--- src/rtl/psram_frame_reader.sv ---
// Streams a contiguous block of 16-bit PSRAM words through a 4-entry FIFO.
// Define PSRAM_READER_STATS_EN to add the stall_count output.
module psram_frame_reader #(
  parameter int unsigned WAIT_CYCLES = 4,
  parameter int unsigned AW          = 25,
  parameter int unsigned LW          = 20
) (
  input  logic          CLK50,
  input  logic          MSS_RESET_N,
  input  logic          start,
  input  logic          abort,
  input  logic [AW-1:0] base_addr,
  input  logic [LW-1:0] length,
  output logic          busy,
  output logic          done,
  output logic [15:0]   dout,
  output logic          dout_valid,
  input  logic          dout_ready,
`ifdef PSRAM_READER_STATS_EN
  output logic [15:0]   stall_count,
`endif
  output logic [AW-1:0] psram_address,
  input  logic [15:0]   psram_data_in,
  output logic          psram_ncs0,
  output logic          psram_noe0,
  output logic          psram_nwe,
  output logic [1:0]    psram_nbyte_en
);

  localparam int unsigned WcW = (WAIT_CYCLES > 1) ? $clog2(WAIT_CYCLES) : 1;

  typedef enum logic [2:0] {StIdle, StSetup, StAccess, StRecover, StDrain} state_e;

  state_e         state;
  logic [LW-1:0]  remaining;
  logic [WcW-1:0] wait_cnt;

  logic [15:0] mem [4];
  logic [1:0]  wr_ptr;
  logic [1:0]  rd_ptr;
  logic [2:0]  count;
  logic        push;
  logic        pop;
  logic        fifo_space;
  logic        empty_after;

  assign psram_nwe      = 1'b1;
  assign psram_nbyte_en = 2'b00;

  assign dout_valid  = (count != 3'd0);
  assign dout        = dout_valid ? mem[rd_ptr] : 16'h0000;
  assign pop         = dout_valid & dout_ready;
  assign push        = (state == StAccess) && (wait_cnt == '0) && !abort;
  // Space counts a same-cycle pop so a started read always has a slot.
  assign fifo_space  = (count != 3'd4) || pop;
  assign empty_after = (count == 3'd0) || ((count == 3'd1) && pop);

  always_ff @(posedge CLK50 or negedge MSS_RESET_N) begin
    if (!MSS_RESET_N) begin
      state         <= StIdle;
      busy          <= 1'b0;
      done          <= 1'b0;
      remaining     <= '0;
      wait_cnt      <= '0;
      psram_address <= '0;
      psram_ncs0    <= 1'b1;
      psram_noe0    <= 1'b1;
    end else begin
      done <= 1'b0;
      if (abort) begin
        state      <= StIdle;
        busy       <= 1'b0;
        psram_ncs0 <= 1'b1;
        psram_noe0 <= 1'b1;
      end else begin
        unique case (state)
          StIdle: begin
            // busy=1 in IDLE is the one-cycle exit step after an accepted start.
            if (!busy) begin
              if (start) begin
                busy          <= 1'b1;
                psram_address <= base_addr;
                remaining     <= length;
              end
            end else if (remaining == '0) begin
              done <= 1'b1;
              busy <= 1'b0;
            end else if (fifo_space) begin
              state      <= StSetup;
              psram_ncs0 <= 1'b0;
            end
          end
          StSetup: begin
            state      <= StAccess;
            psram_noe0 <= 1'b0;
            wait_cnt   <= WcW'(WAIT_CYCLES - 1);
          end
          StAccess: begin
            if (wait_cnt == '0) begin
              state         <= StRecover;
              psram_ncs0    <= 1'b1;
              psram_noe0    <= 1'b1;
              psram_address <= psram_address + 1'b1;
              remaining     <= remaining - 1'b1;
            end else begin
              wait_cnt <= wait_cnt - 1'b1;
            end
          end
          StRecover: begin
            if (remaining != '0) begin
              if (fifo_space) begin
                state      <= StSetup;
                psram_ncs0 <= 1'b0;
              end
            end else if (empty_after) begin
              done  <= 1'b1;
              busy  <= 1'b0;
              state <= StIdle;
            end else begin
              state <= StDrain;
            end
          end
          StDrain: begin
            if (empty_after) begin
              done  <= 1'b1;
              busy  <= 1'b0;
              state <= StIdle;
            end
          end
          default: state <= StIdle;
        endcase
      end
    end
  end

  always_ff @(posedge CLK50 or negedge MSS_RESET_N) begin
    if (!MSS_RESET_N) begin
      wr_ptr <= '0;
      rd_ptr <= '0;
      count  <= '0;
    end else if (abort) begin
      wr_ptr <= '0;
      rd_ptr <= '0;
      count  <= '0;
    end else begin
      if (push) wr_ptr <= wr_ptr + 1'b1;
      if (pop)  rd_ptr <= rd_ptr + 1'b1;
      count <= count + {2'b00, push} - {2'b00, pop};
    end
  end

  always_ff @(posedge CLK50) begin
    if (push) mem[wr_ptr] <= psram_data_in;
  end

`ifdef PSRAM_READER_STATS_EN
  always_ff @(posedge CLK50 or negedge MSS_RESET_N) begin
    if (!MSS_RESET_N) begin
      stall_count <= '0;
    end else if (!abort) begin
      if ((state == StIdle) && !busy && start) begin
        stall_count <= '0;
      end else if ((state == StRecover) && (remaining != '0) && !fifo_space &&
                   (stall_count != 16'hFFFF)) begin
        stall_count <= stall_count + 1'b1;
      end
    end
  end
`endif

endmodule

--- config.mk ---
export PLATFORM = ihp-sg13g2
export DESIGN_NAME = psram_frame_reader
export DESIGN_NICKNAME = d
export VERILOG_FILES = /design/src/rtl/psram_frame_reader.sv
export SDC_FILE = /design/constraint.sdc
export NUM_CORES = 1
export LEC_CHECK = 0
export BUFFER_PORTS_ARGS = -buffer_cell sg13g2_buf_2
export CORE_UTILIZATION = 45
export DETAILED_ROUTE_END_ITERATION = 10
export PLACE_DENSITY = 0.65
export SETUP_SLACK_MARGIN = 0.02
export SLEW_MARGIN = 5
export SYNTH_ARGS = -nofsm -noshare
export SYNTH_HDL_FRONTEND = slang
export SYNTH_SLANG_ARGS = --single-unit
--- constraint.sdc ---
create_clock -name CLK50 -period 1.5 [get_ports CLK50]
set_input_delay 0.15 -clock CLK50 [delete_from_list [all_inputs] [get_ports CLK50]]
set_output_delay 0.15 -clock CLK50 [all_outputs]
set_load 0.1 [all_outputs]
# ---- Word-level counts from Yosys, hierarchy flattened
# Memories as Yosys holds them, arrays and structs flattened.
# Index checks and enable logic that the tools add are counted.
dict set report totals {
  register_bits 61
  latch_bits 0
  ram_bits 64
  romBits 0
  output_inout_bits 49
  word_cells 111
  mem_count 1
}
# name words word_bits read_ports rd_ports_with_merged_regs write_ports line
set memory_table {}
lappend memory_table {mem 4 16 1 0 1 38} ;# logic [15:0] mem [4];
dict set report op_classes {
  add_sub_neg 7
  mul 0
  div 0
  order_cmp 0
  eq_ne 16
  shift 0
  muxes 49
  bitwise 2
  reduce_logical 25
}
# cell count
set ops {}
lappend ops {{25-bit two-way mux} 3}
lappend ops {{20-bit two-way mux} 3}
lappend ops {{25-bit one-hot mux with 2 select lines} 1}
lappend ops {{20-bit one-hot mux with 2 select lines} 1}
lappend ops {{3-bit two-way mux} 9}
lappend ops {{25-bit by 1-bit adder with 25-bit output, second input constant} 1}
lappend ops {{20-bit zero test} 1}
lappend ops {{1-bit two-way mux} 20}
lappend ops {{20-bit nonzero test} 1}
lappend ops {{20-bit by 1-bit subtractor with 20-bit output, second input constant} 1}
lappend ops {{3-bit != test, second input constant} 6}
lappend ops {{16-bit two-way mux} 1}
lappend ops {{3-bit one-hot mux with 5 select lines} 1}
lappend ops {{2-bit two-way mux} 5}
lappend ops {{5-bit AND reduction} 2}
lappend ops {{1-bit one-hot mux with 3 select lines} 3}
lappend ops {{2-bit nonzero test} 4}
lappend ops {{4-bit nonzero test} 2}
lappend ops {{3-bit by 1-bit equality test with 1-bit output, second input constant} 2}
lappend ops {{3-bit by 2-bit equality test with 1-bit output, second input constant} 2}
lappend ops {{3-bit zero test} 2}
lappend ops {{2-bit != test, second input constant} 3}
lappend ops {{3-bit nonzero test} 2}
lappend ops {{2-bit by 1-bit adder with 2-bit output, second input constant} 2}
lappend ops {{17 further kinds} 21}

# ---- Logic depth before layout (Yosys ltp)
# Gate-level depths: netlist (run 1).
dict set report depth {
  ltp_word 8
  depth_mapped 9
}

# ---- Least setup slack after synthesis (run 1)
# OpenSTA, ideal clock, no wires.
dict set report synth_path {
  path_kind {reg2reg}
  from {reg psram_address[0]}
  to {reg psram_address[21]}
  arrival_time_ps 1462
  t_required_ps 1361
  slack_ps -100
  stages_incl_launch_ff 9
  period_less_slack_ps 1600
  path_cell_list {dfrbpq_1 -> buf_8 -> nand3_1 -> buf_2 -> nor4_2 -> buf_8 -> and4_1 -> o21ai_1 -> a221oi_1}
}
dict set report synth_via {
  elab_chain_cells 3
}
# element line
set synth_lines {}
lappend synth_lines {{start: declaration} 22} ;# output logic [AW-1:0] psram_address,
lappend synth_lines {{start signal: assignment} 82} ;# psram_address <= base_addr;
lappend synth_lines {{start signal: assignment} 103} ;# psram_address <= psram_address + 1'b1;
lappend synth_lines {{25-bit by 1-bit adder with 25-bit output} 103}
lappend synth_lines {{25-bit two-way mux} 99} ;# if (wait_cnt == '0) begin
lappend synth_lines {{25-bit one-hot mux with 2 select lines} 76} ;# unique case (state)
# Every way passes these cells. The select of a mux whose other input is x is not followed.
# A chain may end at the register's enable or synchronous reset.

# ---- Worst setup path after layout (run 1)
dict set report layout_path {
  from {reg remaining[3]}
  to {reg remaining[14]}
}
dict set report layout_via {
  elab_chain_cells 3
}
# element line
set layout_lines {}
lappend layout_lines {{start: declaration} 35} ;# logic [LW-1:0] remaining;
lappend layout_lines {{start signal: assignment} 83} ;# remaining <= length;
lappend layout_lines {{start signal: assignment} 104} ;# remaining <= remaining - 1'b1;
lappend layout_lines {{20-bit by 1-bit subtractor with 20-bit output} 104}
lappend layout_lines {{20-bit two-way mux} 99}
lappend layout_lines {{20-bit one-hot mux with 2 select lines} 76}
# Every way passes these cells. The select of a mux whose other input is x is not followed.

==> results of run 1 <==
==> cells in the final DEF (no fill, tap or decap), types with 9 or more instances in the layout <==
| master | synthesis | layout |
|---|---|---|
| dlygate4sd3_1 | 0 | 26 |
| a21oi_1 | 41 | 41 |
| and2_2 | 0 | 9 |
| and2_1 | 29 | 20 |
| nor3_1 | 12 | 11 |
| dfrbpq_2 | 0 | 11 |
| nand2_1 | 25 | 25 |
| buf_8 | 8 | 37 |
| nor2_1 | 31 | 31 |
| tiehi | 1 | 65 |
| buf_16 | 0 | 16 |
| mux2_1 | 67 | 67 |
| a22oi_1 | 26 | 26 |
| nor4_1 | 13 | 13 |
| buf_2 | 24 | 114 |
| nand3_1 | 27 | 27 |
| inv_1 | 29 | 32 |
| mux4_1 | 16 | 16 |
| o21ai_1 | 59 | 59 |
| buf_4 | 9 | 19 |
| nand4_1 | 10 | 10 |
| buf_1 | 24 | 68 |
| dfrbpq_1 | 125 | 114 |
| nand2b_1 | 14 | 14 |
| a21o_1 | 13 | 13 |
==> cells by family (layout without fill, tap and decap cells) <==
kind of cell	count (synthesis)	after routing	share of synthesized area, %
AND/OR/NAND/NOR	210	210	16.4
multiplexers	84	84	14.9
buffers and inverters	95	313	7.09
XOR/XNOR	6	6	0.701
AO/OA/AOI/OAI	144	144	11.5
other	2	67	0.117
flip-flops	125	125	49.3
==> power by group through the flow <==
stage | registers, mW | logic (mW) | clock network [mW]
2_1_floorplan | 7.33 | 2.61 | 0
3_3_place_gp | 6.44 | 4.45 | 0
3_5_place_dp | 6.48 | 4.51 | 0
4_1_cts | 6.46 | 4.62 | 4.48
5_1_grt | 6.55 | 4.99 | 4.66
6_report | 6.45 | 4.65 | 4.44
==> cell type report <==
class	instances	share of cell area, %
Inverter	30	1.05
Sequential cell	125	38.2
Clock buffer	51	9.45
Timing Repair Buffer	229	14.4
Tie cell	67	3.03
Clock inverter	3	0.102
Multi-Input combinational cell	444	33.8
==> repair_timing <==
item                       CTS  global route
setup endpoints to repair   16            18
setup buffers                0             5
hold buffers                26             0
pin swaps                    0             1
gates resized for setup     17             5
gates cloned                 0             0
hold endpoints to repair    56             0
==> flip-flops by register name (all words and copies together) (netlist names) <==
signal,flops
wr_ptr,2
done,1
mem,64
wait_cnt,2
count,3
rd_ptr,2
psram_address,25
psram_noe0,1
psram_ncs0,1
remaining,20
state,3
busy,1
==> per-stage QoR <==
| step | area, um2 | hold WS (ps) | setup slack, ps |
|---|---|---|---|
| global route | 16100 | 16.3 | 28.1 |
| finish | 16100 | 27.0 | 106 |
| global placement | 14000 | 293 | 139 |
| floorplan | 12900 | 247 | 24.3 |
| detailed placement | 14000 | 293 | 116 |
| CTS | 16000 | 6.70 | 1.53 |
==> worst min-delay path, cell delays in order <==
cell     delay (ps)
buf_2            60
o21ai_1          90
a21oi_1          60
==> worst min path at each step <==
stage,endpoint,depth (start not counted),slack [ps]
after detailed placement,psram_address[6],2,290
after floorplan,busy,0,250
after global placement,psram_noe0,2,290
after CTS,psram_address[6],3,7
after global routing,remaining[3],3,20
final,psram_address[6],3,30
==> routing by layer <==
metal / vias to the layer above / wire [um] / global-route usage [%]
Metal4: 2 / 644 / 0.188
Metal3: 116 / 11400 / 13.7
Metal5: - / 12 / 0
Metal1: 2994 / - / -
Metal2: 2650 / 14200 / 22.5
==> results.yml, run 1 <==
floorplan:
  core_um2: 26900
  die_w_um: 201
  design.portCount: 115
  initial_utilization_pct: 46.1
  rows: 43
  die_y_um: 201
  dieArea_um2: 40400
  tap-cell-count: 0
sta:
  slew_viol_final: 0
  tightestPinTransition_ps: 334
  period_minus_slack_ps: 1390
  rsz0062_at_grt: "false"
  setup_tns_ps: 0
  drv_fanout: 1
  setup_violations: 0
  hold_viol: 0
  fmax_mhz: 717
  fin_crit_sh_pct: 92.9
  skew_ps: 7.33
  slew_headroom_pct: 86.7
synthesis:
  syn_area_per_cell_um2: 18.6
  synthCells: 666
  yosys-top-cells-count: "125 x dfrbpq_1, 67 x mux2_1, 59 x o21ai_1"
  ys_seq_area_share_pct: 49.3
  ys.flop_type: "dfrbpq_1"
  syn_area_um2: 12400
  yosys.cell_types.count: 38
  yosysTopAreaCell: "dfrbpq_1"
  yosys_register_bits: 125
  synth_warnings: 1
  synth_top_area_share_pct: 49.3
  synth_area_leaders: "dfrbpq_1 49%, mux2_1 9.8%, mux4_1 4.9%"
  synth.most_common_cell: "dfrbpq_1"
placed_design:
  io_buffers: 111
  gp_congestion: 0.558
  placed_cells: 864
  post-dp-hpwl_mm: 19.6
critical_path:
  crit_type: "reg -> reg"
  cp-start-kind: "flop"
  cp.arrival_ps: 1620
  crit_start: "remaining[3]"
  worst-path-stages: 7
  reg2reg_to: "remaining[14]"
  crit_path_top_delay_cell: "nor4_1"
  r2r_cells: 7
  rrSetupSlack_ps: 110
  r2r-start: "remaining[3]"
  worstPathCellList: "nor4_1 > nand3_1 > buf_2 > buf_1 > nor4_2 > a21o_1 > a22oi_1"
  cp_top_family: "simple AND/OR/NAND/NOR gates"
  cp-endpoint: "remaining[14]"
  crit_buf_inv: 2
  cp_slowest_stage_delay_ps: 240
  crit_required_ps: 1730
  end_kind: "flop"
  critPathMaxFanout: 7
power_and_ir_drop:
  finalPower_mw: 15.5
  combPwrFrac_pct: 29.9
  p_leak_nw: 800
  power.density_nw_per_um2: 967
  seqPwrFrac_pct: 41.5
  pwr-share-clk_pct: 28.6
  switching_share_pct: 31.6
  p_sw_mw: 4.91
  irDropWorstVdd_uv: 16800
  p_int_mw: 10.6
cells_and_area:
  final_nets: 1012
  seqCellArea_um2: 6140
  finalNonFillerCells: 949
  final_core_util_pct: 59.7
  fillers: 1362
  area_growth_syn_to_layout_pct: 29.4
  multi_input_area_um2: 5430
  diodes: 0
  drive_above_1_share_pct: 23.0
job:
  maxCapViolations: 0
worst_hold_path:
  holdCritStartpoint: "base_addr[6]"
  hp-class: "in -> reg"
routing:
  drtIter0Drc: 336
  vias_per_cell: 6.07
  wl_per_cell_um: 27.8
  dr.pass1.iters: 4
  antenna_left: 0
  wl_mm: 26.3
  drc: 0
  vias: 5762
global_route:
  grt_max_degree: 17
  grt_antenna_before_repair: 0
  grt_pass1_wl_mm: 41.3
  overflow: 0
  grt_pass1_vias: 6105
  grt.total_usage_pct: 8.87
cts:
  cts_tree: "done"
  clock_sinks: 125
  clockBufferDepth: 3
  path_clk_slew_ps: 20
  cts-root-buf: "buf_8"
  cts_buffers: 49
  insertion_delay_ps: 370
  cts_max_level: 5
outcome:
  violations: "max-fanout violations"
  outcome: "complete, but fails checks"
Note: power is estimated with default switching activity, not from simulation.
==> run 2: changes to the inputs <==
- clock period: 1.5 -> 1.7 ns (I/O delays scaled with it)
==> run 2 against run 1 <==
The flow still finishes with violations (max-fanout violations). Sequential power shrank 12%. Non-clock buffer count is 32 lower. Critical path depth up 1. Register-to-register slack better by 20 ps. First-iteration DRC count down 18%. Critical path type unchanged. Largest cell class unchanged.
==> results.yml, run 2 (synthesized netlist as in run 1, its figures left out) <==
outcome:
  outcome: "complete, but fails checks"
  violations: "max-fanout violations"
routing:
  drtIter0Drc: 274
  wl_mm: 25.1
  dr.pass1.iters: 4
  drc: 0
  vias_per_cell: 6.22
  metal4RoutedLength_um: 689
  wl_metal3_mm: 11.3
  antenna_left: 0
  drt-metal2-wl_mm: 13.1
  vias: 5695
  wl_per_cell_um: 27.4
critical_path:
  crit_path_top_delay_cell: "dfrbpq_1"
  worst-path-stages: 8
  cp-start-kind: "flop"
  r2r_cells: 8
  cp_top_family: "buffers and inverters"
  cp_common_cell: "buf_1"
  crit_type: "reg -> reg"
  crit_buf_inv: 3
  crit_required_ps: 1930
  cp.arrival_ps: 1800
  end_kind: "flop"
  critPathMaxFanout: 8
  cp_slowest_stage_delay_ps: 200
  worstPathCellList: "nor2_2 > mux2_2 > and2_1 > buf_1 > buf_1 > buf_1 > o21ai_1 > a22oi_1"
worst_hold_path:
  min_path_cells: 2
  hp-class: "in -> reg"
power_and_ir_drop:
  finalPower_mw: 13.5
  power.density_nw_per_um2: 872
  p_leak_nw: 821
  irDropWorstVdd_uv: 22100
cells_and_area:
  drive_above_1_share_pct: 19.9
  diodes: 0
  reg_top3: "mem x64, psram_address x25, remaining x20"
  design_area_um2: 15500
  final_cell_mix: "125 x dfrbpq_1, 119 x buf_2, 67 x mux2_1, 65 x tiehi, 62 x buf_1"
  area_growth_syn_to_layout_pct: 24.7
  fillers: 1420
  final_nets: 980
  largest_reg_flops: 64
  finalNonFillerCells: 915
  final_common_cell: "dfrbpq_1"
  regMostFlops: "mem"
sta:
  setup_violations: 0
  fin_crit_sh_pct: 92.5
  tightestPinTransition_ps: 354
  skew_ps: 9.37
  drv_fanout: 1
  rsz0062_at_grt: "false"
  slew_headroom_pct: 85.9
  fmax_mhz: 636
  timing.hold.ws_ps: 25.8
  setup_tns_ps: 0
  period_minus_slack_ps: 1570
  hold_viol: 0
  slew_viol_final: 0
floorplan:
  core_um2: 26900
  dieArea_um2: 40400
  die_y_um: 201
  design.portCount: 115
  tap-cell-count: 0
  rows: 43
  initial_utilization_pct: 46.1
  die_w_um: 201
global_route:
  grt_pass1_wl_mm: 39.4
  grtUsagemetal2_pct: 20.7
  grt_max_degree: 17
  grt-busiest-layer: "Metal2"
  grt_use_metal4_pct: 0
  grt_pass1_vias: 5980
  overflow: 0
  globalRoutemetal3Util_pct: 13.5
  grt.total_usage_pct: 8.37
  grt_antenna_before_repair: 0
cts:
  clockBufferDepth: 3
  insertion_delay_ps: 370
  cts_setup_buffers: 0
  clock_sinks: 125
  cts_tree: "done"
  cts_buffers: 49
  cts-root-buf: "buf_8"
  path_clk_slew_ps: 20
  cts_max_level: 5
placed_design:
  placed_cells: 851
  gp_congestion: 0.563
  post-dp-hpwl_mm: 19.2
  dpl_cell_area_um2: 13800
  io_buffers: 111
job:
  maxCapViolations: 0
==> run 2: through the flow <==
step                      worst slack [ps]  util (%)
after CTS                             51.4      57.4
final                                  128      57.5
after global routing                  20.9      57.5
after floorplan                       99.7         -
after global placement                 227      51.1
after detailed placement               156      51.1
==> run 2: layer usage <==
metal,part of all wire [%],up-vias
Metal1,-,2925
Metal2,52,2630
Metal3,45,140
Metal4,2.7,0
Metal5,0,-
==> run 2: path summary, 6_finish.rpt <==
path	from	end	slack (ps)
worst max register to register	wait_cnt[1]	remaining[8]	130
max in group asynchronous	MSS_RESET_N	psram_address[9]	790
worst max-delay path	wait_cnt[1]	remaining[8]	130
min in group asynchronous	MSS_RESET_N	remaining[1]	360
worst min register to register	psram_address[15]	psram_address[15]	300
worst min-delay path	psram_data_in[8]	mem[2][8]	30
==> run 2: cell type report <==
cell class / count / area (um2) / share of cell area [%]
tie cells: 67 / 486 / 3.14
clock buffers: 49 / 1500 / 9.72
clock inverters: 3 / 16.3 / 0.105
inverters: 30 / 169 / 1.09
flip-flops and latches: 125 / 6120 / 39.6
multi-input cells: 444 / 5400 / 34.9
repair buffers: 197 / 1780 / 11.5
==> run 2: where the power goes <==
part | switching (mW) | internal, mW
Combinational | 2.63 | 1.29
Clock | 1.13 | 2.79
Sequential | 0.532 | 5.13
Total | 4.29 | 9.21
==> run 2: worst reg2reg max path, delay by kind of cell, from the launching register on <==
| family | cells | stage delay [ps] |
|---|---|---|
| simple gates | 2 | 310 |
| compound gates | 2 | 190 |
| mux | 1 | 170 |
| buf+inv | 3 | 550 |
| flops | 1 | 200 |
==> run 2: timing repair <==
item                       4_1_cts  5_1_grt
hold buffers                    11        1
setup endpoints to repair        0        6
hold endpoints to repair        16        1
resized for setup                0        2
==> run 3: changes to the inputs <==
- PLACE_DENSITY: 0.65 -> 0.67
- clock period: 1.7 -> 1.4 ns (I/O delays scaled with it)
==> run 3 against run 2 <==
The run still ends with max-fanout violations unresolved. Register-to-register slack lost 20 ps. Sequential power grew 22%. Utilization grew 5.1 points. Combinational power grew 38%. Final cell count grew 5.5%. Highest routed layer is now Metal5.
==> results.yml, run 3 (synthesized netlist as in run 1, its figures left out) <==
routing:
  wl_mm: 26.5
  dr.pass1.iters: 4
  antenna_left: 0
  vias: 5846
  drtIter0Drc: 317
  vias_per_cell: 6.06
  wl_per_cell_um: 27.5
  drc: 0
cts:
  insertion_delay_ps: 370
  path_clk_slew_ps: 20
  clockBufferDepth: 3
  cts_max_level: 5
  cts-root-buf: "buf_8"
  clock_sinks: 125
  cts_buffers: 49
  cts_tree: "done"
critical_path:
  crit_path_top_delay_cell: "dfrbpq_2"
  end_kind: "output port"
  crit_required_ps: 1260
  crit_type: "reg -> out"
  worstPathCellList: "buf_8 > mux4_1 > and2_1 > buf_4"
  cp.arrival_ps: 1190
  cp_slowest_stage_delay_ps: 240
  critPathMaxFanout: 6
  cp-start-kind: "flop"
job:
  maxCapViolations: 0
sta:
  slew_headroom_pct: 85.5
  drv_fanout: 1
  skew_ps: 6.28
  setup_tns_ps: 0
  timing.hold.ws_ps: 16.8
  tightestPinTransition_ps: 363
  period_minus_slack_ps: 1330
  rsz0062_at_grt: "true"
  setup_violations: 0
  fmax_mhz: 752
  fin_crit_sh_pct: 95.0
  hold_viol: 0
  slew_viol_final: 0
cells_and_area:
  drive_above_1_share_pct: 25.8
  final_cell_mix: "121 x buf_2, 102 x dfrbpq_1, 67 x mux2_1, 65 x tiehi, 64 x buf_1"
  multi_input_area_um2: 5460
  final_nets: 1026
  seqCellArea_um2: 6170
  reg_top3: "mem x64, psram_address x25, remaining x20"
  final_common_cell: "buf_2"
  largest_reg_flops: 64
  diodes: 0
  fillers: 1292
  regMostFlops: "mem"
  area_growth_syn_to_layout_pct: 35.7
global_route:
  grt_antenna_before_repair: 0
  grt_max_degree: 17
  grt_pass1_vias: 6218
  overflow: 0
  grt.total_usage_pct: 8.84
  grt_pass1_wl_mm: 41.2
worst_hold_path:
  hp-class: "in -> reg"
floorplan:
  initial_utilization_pct: 46.1
  die_y_um: 201
  design.portCount: 115
  tap-cell-count: 0
  dieArea_um2: 40400
  die_w_um: 201
  core_um2: 26900
  rows: 43
power_and_ir_drop:
  power.density_nw_per_um2: 1010
  p_leak_nw: 778
  irDropWorstVdd_uv: 15900
placed_design:
  gp_congestion: 0.567
  post-dp-hpwl_mm: 19.6
  io_buffers: 111
outcome:
  violations: "max-fanout violations"
  outcome: "complete, but fails checks"
run 3: cell count changes in the layout (fill, tap and decap cells not counted), moves of 3 or more:
cell	previous run	this run
dfrbpq_2	0	23
dlygate4sd3_1	12	31
nor4_1	13	10
and2_1	29	20
and2_2	0	9
nor4_2	3	6
buf_4	4	8
buf_16	16	31
buf_8	33	41
dfrbpq_1	125	102
run 3: cell type report:
| cell class | instances | area share [%] |
|---|---|---|
| clock buffer | 53 | 9.10 |
| sequential | 125 | 36.6 |
| multi-input combinational | 444 | 32.4 |
| inverter | 30 | 1.00 |
| clock inverter | 3 | 0.0969 |
| timing repair buffer | 243 | 17.9 |
| tie | 67 | 2.88 |
run 3: per-layer routing:
layer   part of all wire [%]  track usage (%)  up-vias  routed length [um]
Metal5                 0.015                0        -                   4
Metal4                   3.5            0.431        4                 926
Metal3                    43             13.8      151               11500
Metal2                    53             22.0     2661               14100
Metal1                     -                -     3030                   -
run 3: through the flow:
stage	setup slack (ps)	instance area, um2	power (mW)	cells	utilization (%)
2_1_floorplan	3.67	13000	10.7	731	-
3_3_place_gp	32.1	14600	11.9	871	54.1
3_5_place_dp	4.91	14600	12.1	871	54.1
4_1_cts	19.6	16700	17.0	957	61.9
5_1_grt	16.1	16900	17.8	965	62.6
6_report	70.5	16900	17.1	965	62.6
run 3: report_power, final:
part	switching [mW]	internal (mW)	total, mW
Combinational	3.38	2.02	5.40
Clock	1.37	3.42	4.79
Sequential	0.630	6.29	6.92
run 3: path summary, 6_finish.rpt:
kind	depth (start not counted)	from	endpoint	slack, ps
max in group asynchronous	3	MSS_RESET_N	psram_address[4]	930
setup / recovery	4	rd_ptr[0]	dout[4]	70
min in group asynchronous	1	MSS_RESET_N	remaining[18]	30
hold reg to reg	2	psram_noe0	psram_noe0	300
setup reg to reg	7	state[1]	mem[1][3]	110
hold / removal	3	base_addr[18]	psram_address[18]	20
run 3: repair_timing:
item	in CTS	in global routing
setup buffers	0	7
resized for setup	18	23
hold buffers	30	1
endpoints found under the hold margin	75	4
setup endpoints to repair	21	75
pin swaps	1	2
run 3: worst max-delay path: cells and delay by family (launching register included):
family / cells / cell delay [ps]
multiplexers: 1 / 220
flip-flops: 1 / 240
AND/OR/NAND/NOR: 1 / 100
buffers and inverters: 2 / 260
